<file path="src/rtl/sap_control_sequencer_if.sv">
// Signal bundle between the SAP-1 control sequencer and the datapath/IR side.
interface sap_control_sequencer_if;
  logic        run;
  logic [3:0]  instruction;
  logic [11:0] control_word;
  logic [5:0]  t_state;
  logic        halted;

  // Sequencer side: consumes run/opcode, produces the control word and status.
  modport slave (
    input  run,
    input  instruction,
    output control_word,
    output t_state,
    output halted
  );

  // Datapath/controller side: supplies run/opcode, observes the sequencer.
  modport master (
    output run,
    output instruction,
    input  control_word,
    input  t_state,
    input  halted
  );
endinterface

</file>
<file path="src/rtl/sap_control_sequencer.sv">
// SAP-1 control sequencer: one-hot T1..T6 ring counter, opcode decode and
// sticky halt. Drives the 12-bit control word
// {Cp,Ep,Lm_n,Ce_n,Li_n,Ei_n,La_n,Ea,Su,Eu,Lb_n,Lo_n}.
module sap_control_sequencer (
  input  logic                         clock,
  input  logic                         reset,
  sap_control_sequencer_if.slave       bus
);

  localparam logic [3:0] OP_LDA = 4'b0000;
  localparam logic [3:0] OP_ADD = 4'b0001;
  localparam logic [3:0] OP_SUB = 4'b0010;
  localparam logic [3:0] OP_OUT = 4'b1110;
  localparam logic [3:0] OP_HLT = 4'b1111;

  localparam logic [11:0] CW_NOP     = 12'h3E3;
  localparam logic [11:0] CW_FETCH1  = 12'h5E3;
  localparam logic [11:0] CW_FETCH2  = 12'hBE3;
  localparam logic [11:0] CW_FETCH3  = 12'h263;
  localparam logic [11:0] CW_ADDR    = 12'h1A3;
  localparam logic [11:0] CW_LDA_T5  = 12'h2C3;
  localparam logic [11:0] CW_LDB     = 12'h2E1;
  localparam logic [11:0] CW_ADD_T6  = 12'h3C7;
  localparam logic [11:0] CW_SUB_T6  = 12'h3CF;
  localparam logic [11:0] CW_OUT_T4  = 12'h3F2;

  typedef enum logic [5:0] {
    T1 = 6'b000001,
    T2 = 6'b000010,
    T3 = 6'b000100,
    T4 = 6'b001000,
    T5 = 6'b010000,
    T6 = 6'b100000
  } ring_e;

  ring_e       ring;
  logic        halted_q;
  logic [11:0] word;

  // Ring counter and halt flag; a corrupted (non-one-hot) ring snaps back to T1.
  always_ff @(posedge clock) begin
    if (reset) begin
      ring     <= T1;
      halted_q <= 1'b0;
    end else if (!$onehot(ring)) begin
      ring <= T1;
    end else if (bus.run && !halted_q) begin
      case (ring)
        T1: ring <= T2;
        T2: ring <= T3;
        T3: ring <= T4;
        T4: begin
          ring <= T5;
          if (bus.instruction == OP_HLT) halted_q <= 1'b1;
        end
        T5: ring <= T6;
        T6: ring <= T1;
        default: ring <= T1;
      endcase
    end
  end

  // Moore decode of the current T-state and opcode; reset and halt force NOP.
  always_comb begin
    word = CW_NOP;
    if (!reset && !halted_q) begin
      case (ring)
        T1: word = CW_FETCH1;
        T2: word = CW_FETCH2;
        T3: word = CW_FETCH3;
        T4: begin
          case (bus.instruction)
            OP_LDA, OP_ADD, OP_SUB: word = CW_ADDR;
            OP_OUT:                 word = CW_OUT_T4;
            default:                word = CW_NOP;
          endcase
        end
        T5: begin
          case (bus.instruction)
            OP_LDA:         word = CW_LDA_T5;
            OP_ADD, OP_SUB: word = CW_LDB;
            default:        word = CW_NOP;
          endcase
        end
        T6: begin
          case (bus.instruction)
            OP_ADD:  word = CW_ADD_T6;
            OP_SUB:  word = CW_SUB_T6;
            default: word = CW_NOP;
          endcase
        end
        default: word = CW_NOP;
      endcase
    end
  end

  assign bus.control_word = word;
  assign bus.t_state      = ring;
  assign bus.halted       = halted_q;

  // At most one bus driver (Ep, Ce, Ei, Ea, Eu) may be enabled in any T-state.
  a_single_driver: assert property (@(posedge clock)
    $onehot0({word[10], ~word[8], ~word[6], word[4], word[2]}));

endmodule
</file>
<file path="src/flat_wrapper.sv">
// flat-port wrapper written by rule: the top's interface ports become plain ports
module sap_control_sequencer_flat 
  (clock, reset, bus_run, bus_instruction, bus_control_word, bus_t_state, bus_halted);
  sap_control_sequencer_if bus_i ();
  input  logic clock;
  input  logic reset;
  input wire logic [$bits(bus_i.run)-1:0] bus_run;
  input wire logic [$bits(bus_i.instruction)-1:0] bus_instruction;
  output wire logic [$bits(bus_i.control_word)-1:0] bus_control_word;
  output wire logic [$bits(bus_i.t_state)-1:0] bus_t_state;
  output wire logic [$bits(bus_i.halted)-1:0] bus_halted;
  assign bus_i.run = bus_run;
  assign bus_i.instruction = bus_instruction;
  assign bus_control_word = bus_i.control_word;
  assign bus_t_state = bus_i.t_state;
  assign bus_halted = bus_i.halted;
  sap_control_sequencer u_core (.clock(clock), .reset(reset), .bus(bus_i));
endmodule
</file>
<file path="config.mk">
export PLATFORM = asap7
export DESIGN_NAME = sap_control_sequencer_flat
export DESIGN_NICKNAME = d
export VERILOG_FILES = /design/src/rtl/sap_control_sequencer_if.sv /design/src/rtl/sap_control_sequencer.sv /design/src/flat_wrapper.sv
export SDC_FILE = /design/constraint.sdc
export NUM_CORES = 1
export LEC_CHECK = 0
export ABC_AREA = 1
export BUFFER_PORTS_ARGS = -buffer_cell BUFx2_ASAP7_75t_R
export CELL_PAD_IN_SITES_DETAIL_PLACEMENT = 1
export CELL_PAD_IN_SITES_GLOBAL_PLACEMENT = 1
export CORE_MARGIN = 1.2
export CORE_UTILIZATION = 39
export CORNER = TC
export DETAILED_ROUTE_END_ITERATION = 12
export PLACE_DENSITY = 0.84
export SETUP_SLACK_MARGIN = 20.0
export SLEW_MARGIN = 10
export SYNTH_ARGS = -nofsm -noshare
export SYNTH_HDL_FRONTEND = slang
export SYNTH_SLANG_ARGS = --single-unit
</file>
<file path="constraint.sdc">
# times in ps, capacitances in fF
create_clock -name clock -period 230 [get_ports clock]
set_input_delay 11.5 -clock clock [delete_from_list [all_inputs] [get_ports clock]]
set_output_delay 11.5 -clock clock [all_outputs]
set_load 2 [all_outputs]
</file>
== Word level (Yosys, flattened, before mapping) ==
Cells that the tools add are included.

* Add/sub/neg operators: 5
* Eq/ne operators: 11
* Mux-type cells: 6
* Bitwise logic cells: 1
* Reduce and logical (&&, ||, !) cells: 9

{| class="wikitable"
|+ Operators with widths
! kind !! count
|-
| 12-bit case mux with 6 select lines || 1
|-
| 6-bit case mux with 5 select lines || 1
|-
| 10-bit case mux with 2 select lines || 1
|-
| 9-bit case mux with 2 select lines || 1
|-
| 12-bit 2-to-1 mux || 1
|-
| 6-bit case mux with 2 select lines || 1
|-
| 4-bit == test (second input constant) || 2
|-
| 1-bit by 1-bit adder with 2-bit output || 3
|-
| 3-bit adder || 2
|-
| 6-bit by 1-bit == test with 1-bit output (second input constant) || 1
|-
| 6-bit by 2-bit == test with 1-bit output (second input constant) || 1
|-
| 6-bit by 3-bit == test with 1-bit output (second input constant) || 1
|-
| 6-bit by 4-bit == test with 1-bit output (second input constant) || 1
|-
| 6-bit by 5-bit == test with 1-bit output (second input constant) || 1
|-
| 6-bit == test (second input constant) || 1
|-
| 4-bit by 1-bit == test with 1-bit output (second input constant) || 1
|-
| 4-bit by 2-bit == test with 1-bit output (second input constant) || 1
|-
| 4-bit zero test || 1
|-
| 4-bit AND reduction || 1
|-
| 2-bit OR reduction || 2
|-
| 3-bit by 1-bit == test with 1-bit output (second input constant) || 1
|-
| 3-bit OR reduction || 1
|-
| 1-bit logical AND || 2
|-
| 1-bit zero test || 2
|-
| 1-bit inverter || 1
|}

* Bits in registers: 7
* Input port bits: 7
* Output and inout port bits: 19
* Logic and storage cells: 34

== Depth between registers and ports, before layout ==
Gate-level depths: netlist (run 1).

* Depth in word-level cells: 6
* Depth in mapped cells: 7

== Worst setup path after synthesis (run 1) ==
OpenSTA, ideal clock, no wires.

* Kind: register -> output
* Start point: register u_core.ring[4], in the netlist u_core.bus.t_state[4]
* End point: output bus_control_word[1]
* Arrival: 209.4 ps
* Setup slack: 9.1 ps
* Stages on the path, launching flop included: 7
* Buffers on the path: 0
* Cell sequence: DFFHQNx1 NAND2x2 NOR2x1 OAI21x1 INVx2 NOR3x2 NAND2x2

* Word-level cells in the longest chain between the ends: 3
* Elaborated cells on any way between the ends: 8

{| class="wikitable"
|+ RTL lines
! element !! RTL line !! text
|-
| start, declared || sap_control_sequencer.sv:36 || <nowiki>ring_e ring;</nowiki>
|-
| start signal, assigned || sap_control_sequencer.sv:43 || <nowiki>ring <= T1;</nowiki>
|-
| start signal, assigned || sap_control_sequencer.sv:46 || <nowiki>ring <= T1;</nowiki>
|-
| start signal, assigned || sap_control_sequencer.sv:49 || <nowiki>T1: ring <= T2;</nowiki>
|-
| 6-bit == test (tied with other cells) || sap_control_sequencer.sv:67 || <nowiki>case (ring)</nowiki>
|-
| 12-bit case mux with 6 select lines * || sap_control_sequencer.sv:67 ||
|-
| 12-bit 2-to-1 mux * || sap_control_sequencer.sv:66 || <nowiki>if (!reset && !halted_q) begin</nowiki>
|-
| end, declared || flat_wrapper.sv:9 || <nowiki>output wire logic [$bits(bus_i.control_word)-1:0] bus_control_word;</nowiki>
|}

Every way passes the cells marked *; elsewhere a longest branch is shown, timed or not.

== Worst setup path after layout (run 1) ==
* Start point: register u_core.ring[4], in the netlist u_core.bus.t_state[4]
* End point: output bus_control_word[8]

Same word-level chain as after synthesis.

==> flow_summary_export.csv, run 1 <==
group,metric,value,unit
synthesis,yosys-top-cells-area,"DFFHQNx1, NOR2x1, NAND2x2",
worst_hold_path,hold_class,"in -> reg",
worst_hold_path,hp-start,"reset",
drt,vias_per_cell,5.200,
worst_hold_path,whs_path_depth,3,
drt,wl_m2,113,um
setup_path,path_max_fanout,5,
clock_network,htree_levels,1,
worst_hold_path,whs_endpoint,"u_core.bus.halted",
synthesis,synthesis.area,11.64,um2
power,ir_drop,5434,uV
power,total_power,0.1321,mW
power,pwr-share-seq,30.5,%
drt,wl_m3,165,um
drt,dr_total_vias,1040,
clock_network,cts_max_path_buffers,2,
sta,fmax,3.602,GHz
sta,fin_ws,-47.59,ps
floorplanning,die_y,7.861,um
power,p_leak,20.46,nW
setup_path,path_class,"reg -> out",
setup_path,regToRegSetupSlack,-9,ps
clock_network,clk-insertion-delay-late,38,ps
place,portBuffers,25,
floorplanning,rows,19,
drt,avgRoutedWirePerCell,1.540,um
run,max_cap_violations,0,
floorplanning,core-area,27.70,um2
global_routing,grt_pass1_wl,478,um
final_layout,diodes,0,
final_layout,nets,170,
synthesis,avgSynthCellArea,0.1067,um2
synthesis,seq_area_frac_synth,17.54,%
clock_network,cts_tree,"done",
run_status,violations,"negative setup slack",
power,p_int,0.08345,mW
clock_network,cts_root_buf,"BUFx2",
clock_network,clk_pin_slew,15,ps
synthesis,netlist.area_leader.share,17.54,%
final_layout,drive_above_1_share,57.41,%
place,place_congestion,0.4855,
setup_path,r2r-end,"u_core.bus.t_state[3]",
clock_network,cts-buffers-inserted,3,
power,p_per_area,7511,nW/um2
run_status,status,"finished, violations left",
power,swShare,36.79,%
synthesis,yosysUniqueCellTypes,20,
final_layout,area_growth,51.13,%
sta,period_share,120.7,%
setup_path,reg2regPathDepth,9,
setup_path,end_kind,"output port",
sta,rsz0062_at_grt,"yes",
sta,final_hold_viol_count,0,
drt,finalWirelength,308,um
sta,maxSlewHeadroom,81.76,%
final_layout,utilization,63.47,%
global_routing,grt_max_degree,8,
floorplanning,die_x,7.861,um
synthesis,ys_ff_latch,7,
power,pwr-share-clk,23.6,%
power,combPwrFrac,45.9,%
setup_path,worstPathRequired,219,ps
synthesis,synthCells,109,
sta,slew_viol_final,0,
floorplanning,start_util,42.00,%
global_routing,grt_overflow,0,
power,switching_power,0.04859,mW
sta,min_period,277.6,ps
setup_path,start_kind,"flip-flop",
sta,tightest_slew,58.36,ps
drt,drtAntennaViolNets,0,
synthesis,synth_warnings,1,
drt,wl_m4,20,um
setup_path,critical_path_arrival,266,ps
clock_network,cts_num_sinks,7,
drt,route.detailed.drc,0,
global_routing,grtUsageTotal,6.404,%
synthesis,synth_fp_nets,116,
sta,finClkSkew,2.061,ps
sta,setup-tns-final,-398.9,ps
place,hpwl,254.2,um
floorplanning,die_area,61.80,um2
drt,drt_first_pass_iters,2,
synthesis,yosysTopAreaCell,"DFFHQNx1",
sta,setup-violations-final,16,
drt,drt-initial-drc-count,1,
global_routing,grt_pass1_vias,1089,
setup_path,r2r-start,"u_core.bus.t_state[4]",
floorplanning,ios,26,
through the flow:
stage | std cells | hold WS (ps) | area, um2 | setup slack (ps)
3_3_place_gp | 190 | 32.62 | 16.21 | -3.092
5_1_grt | 200 | 8.871 | 17.58 | -57.23
3_5_place_dp | 190 | 33.79 | 16.21 | -6.926
2_1_floorplan | 109 | 6.209 | 11.65 | 9.589
6_report | 200 | 8.311 | 17.58 | -47.59
4_1_cts | 197 | 6.626 | 17.00 | -45.54
flip-flops by register name, indices dropped and copies added, names as in the netlist:
register	flops
u_core.bus.t_state	6
u_core.bus.halted	1
worst max path at each step:
| stage | from | to | depth (start not counted) |
|---|---|---|---|
| 2_1_floorplan | u_core.bus.t_state[0] | bus_control_word[1] | 5 |
| 3_3_place_gp | u_core.bus.t_state[4] | bus_control_word[8] | 8 |
| 3_5_place_dp | u_core.bus.t_state[2] | bus_control_word[8] | 6 |
| 4_1_cts | u_core.bus.t_state[4] | bus_control_word[8] | 8 |
| 5_1_grt | u_core.bus.t_state[4] | bus_control_word[1] | 8 |
| 6_report | u_core.bus.t_state[4] | bus_control_word[8] | 8 |
routing by layer:
layer	up-vias	share of wire [%]	GRT usage, %
M7	-	0	0
M5	0	2.9	1.836
M4	16	6.5	3.237
M3	35	54	14.31
M2	546	37	11.60
M1	443	-	-
M6	0	0	0
critical path: stages (launching register included):
cell and delay (ps):
DFFHQNx2 71, NAND2x2 22, NOR2x2 18, BUFx6f 23
NAND2x2 18, AND2x2 22, OA21x2 24, NAND2x2 10
BUFx6f 19
power by group through the flow:
stage          clock (mW)  sequential [mW]  combinational, mW
5_1_grt            0.0332           0.0404             0.0638
6_report           0.0312           0.0403             0.0606
4_1_cts            0.0316           0.0404             0.0588
3_5_place_dp            0           0.0415             0.0557
3_3_place_gp            0           0.0414             0.0545
2_1_floorplan           0           0.0428             0.0333
cells in the mapped netlist (all sizes together):
master / n
AND2: 11
AND3: 6
AND4: 1
AO21: 5
AOI21: 6
AOI22: 1
DFFHQN: 7
INV: 19
NAND2: 20
NAND3: 1
NOR2: 21
NOR3: 1
OA21: 2
OAI21: 3
OR3: 3
XOR2: 2
logic make-up after synthesis:
family	synth area share, %
AOI/OAI and AO/OA	15.79
xor gates and xnor gates	2.757
buffers and inverters	7.769
DFF	17.54
and+or+nand+nor	56.14
layout make-up:
type	instances	area, um2
fill	244	10.12
multi-input combinational	83	8.981
timing repair buffer	49	4.199
sequential	7	2.056
tap	38	1.108
inverter	19	0.9477
clock buffer	4	0.2916
repair_timing:
| item | in CTS | in global routing |
|---|---|---|
| setup buffers | 2 | 3 |
| resized for setup | 8 | 10 |
| hold buffers | 1 | 0 |
| endpoints found under the hold margin | 1 | 0 |
| pin swaps | 18 | 10 |
| setup endpoints to repair | 18 | 19 |
placed cells by master (no fill, tap or decap):
master,netlist,final
BUFx3,0,28
BUFx2,0,22
NOR2x1,19,15
INVx1,14,11
NAND2x1,12,11
AND2x2,10,10
NAND2x2,8,9
INVx2,5,8
NOR2x2,2,6
AND3x1,6,6
AOI21x1,6,6
DFFHQNx1,7,6
AO21x1,5,5
OAI21x1,3,3
OR3x1,3,3
BUFx6f,0,3
XOR2x2,2,2
OA21x2,2,2
AOI22x1,1,1
NOR3x2,1,1
NAND3x1,1,1
AND4x1,1,1
AND2x4,1,1
DFFHQNx2,0,1
Power figures use the tool's default switching activity.
==> inputs of run 2 (changes only) <==
==> constraint.sdc (replaced) <==
# times in ps, capacitances in fF
create_clock -name clock -period 310 [get_ports clock]
set_input_delay 15.5 -clock clock [delete_from_list [all_inputs] [get_ports clock]]
set_output_delay 15.5 -clock clock [all_outputs]
set_load 2 [all_outputs]
==> run 2 against run 1 <==
The run now ends clean. Critical endpoint is now bus_control_word[5]. Largest cell class unchanged. Global-route usage shrank 0.93 points. Largest power group unchanged. Routed wire length is 15% lower. Sequential power is 25% lower. Register-to-register slack improved by 74 ps.
==> flow_summary_export.csv, run 2 (synthesis results as in run 1) <==
group,metric,value,unit
power,p_leak,17.67,nW
power,combPwrFrac,37.9,%
drt,dr_total_vias,990,
clock_network,cts_max_path_buffers,2,
drt,wl_m2,98,um
floorplanning,die_x,7.861,um
sta,final_hold_viol_count,0,
place,portBuffers,25,
final_layout,final_cell_mix,"BUFx2, NOR2x1, INVx1, BUFx3, NAND2x1",
setup_path,cpMostUsedCell,"NAND2x2",
power,ir_drop,4056,uV
setup_path,path_buf_inv,1,
run_status,status,"complete, no violations",
final_layout,utilization,58.58,%
global_routing,grtUsageTotal,5.473,%
setup_path,path_cells,"NAND2x2, NOR2x2, AOI22x1, NOR3x2, NAND2x2, BUFx2",
setup_path,crit_family,"simple AND/OR/NAND/NOR gates",
clock_network,clk_pin_slew,17,ps
place,dpl_cell_area,14.57,um2
power,total_power,0.1038,mW
global_routing,grt_overflow,0,
drt,drtAntennaViolNets,0,
floorplanning,die_y,7.861,um
setup_path,slowest_stage,"DFFHQNx2",
worst_hold_path,whs_path_depth,3,
floorplanning,rows,19,
power,pwr-share-clk,32.8,%
sta,rsz0062_at_grt,"yes",
sta,finClkSkew,2.699,ps
drt,finalWirelength,261,um
clock_network,clk-insertion-delay-late,38,ps
power,swShare,33.49,%
drt,route.detailed.drc,0,
power,p_per_area,6397,nW/um2
final_layout,final_area,16.23,um2
setup_path,path_class,"reg -> out",
setup_path,crit_cells,6,
final_layout,drive_above_1_share,52.03,%
floorplanning,ios,26,
power,pwr-share-seq,29.3,%
final_layout,nets,156,
setup_path,worstPathRequired,295,ps
final_layout,layout_commonest_cell,"BUFx2",
floorplanning,die_area,61.80,um2
drt,wl_m4,24,um
final_layout,area_growth,39.47,%
power,switching_power,0.03476,mW
final_layout,largest_register_ffs,6,
drt,drt_first_pass_iters,2,
drt,avgRoutedWirePerCell,1.403,um
setup_path,end_kind,"output port",
final_layout,diodes,0,
setup_path,path_max_fanout,4,
sta,period_share,92.52,%
drt,drt-initial-drc-count,4,
drt,wl_m3,130,um
sta,fmax,3.487,GHz
sta,setup-violations-final,0,
floorplanning,start_util,42.00,%
sta,tightest_slew,57.47,ps
global_routing,grt_max_degree,8,
clock_network,cts_root_buf,"BUFx2",
sta,whs,8.433,ps
place,place_ws,54.56,ps
clock_network,cts-buffers-inserted,3,
setup_path,slowest_delay,75,ps
global_routing,grt_pass1_wl,425,um
clock_network,cts_tree,"done",
worst_hold_path,hold_class,"in -> reg",
sta,fin_ws,23.19,ps
clock_network,htree_levels,1,
setup_path,reg2regPathDepth,5,
sta,maxSlewHeadroom,82.04,%
place,hpwl,219.8,um
place,dp_cells,172,
floorplanning,core-area,27.70,um2
power,p_int,0.06903,mW
drt,vias_per_cell,5.323,
place,place_congestion,0.4584,
sta,min_period,286.8,ps
global_routing,grt_pass1_vias,953,
sta,setup-tns-final,0,ps
final_layout,stdcell_count,186,
setup_path,critical_path_arrival,271,ps
sta,slew_viol_final,0,
clock_network,cts_num_sinks,7,
run,max_cap_violations,0,
setup_path,start_kind,"flip-flop",
final_layout,fill_cells,243,
run 2: worst paths after layout:
kind | slack (ps) | startpoint | end
max | 23 | u_core.bus.t_state[3] | bus_control_word[5]
min | 8 | reset | u_core.bus.halted
max reg2reg | 65 | u_core.bus.t_state[3] | u_core.bus.t_state[1]
min reg2reg | 60 | u_core.bus.halted | u_core.bus.halted
run 2: power groups by stage:
stage | registers (mW) | clock network (mW) | logic [mW]
finish | 0.0304 | 0.0340 | 0.0393
CTS | 0.0304 | 0.0343 | 0.0379
detailed placement | 0.0319 | 0 | 0.0324
global route | 0.0305 | 0.0356 | 0.0415
global placement | 0.0318 | 0 | 0.0319
floorplan | 0.0317 | 0 | 0.0247
run 2: per-layer routing:
metal  vias up  global-route usage, %  share of wire, %
M7           -                      0                 0
M6           0                      0                 0
M1         415                      -                 -
M2         511                  10.62                38
M3          49                  11.74                50
M4          15                  3.168               9.2
M5           0                 0.9887               2.7
run 2: worst reg2reg max path: stages (launching register included):
cell,delay [ps]
DFFHQNx2,75
XOR2x2,46
AOI22x1,24
BUFx3,28
AOI21x1,29
AND2x2,30
run 2: timing repair:
item	4_1_cts	5_1_grt
endpoints found under the setup margin	7	6
gates resized for setup	3	10
setup buffers	7	2
pin swaps	1	10
hold endpoints to repair	1	0
hold buffers	1	0
run 2: cell type report:
class	count	area, um2	area share [%]
clock buffer	4	0.4228	2.606
inverter	19	0.9185	5.660
multi-input combinational	83	8.806	54.27
sequential	7	2.100	12.94
tap	38	1.108	6.828
timing repair buffer	35	2.872	17.70
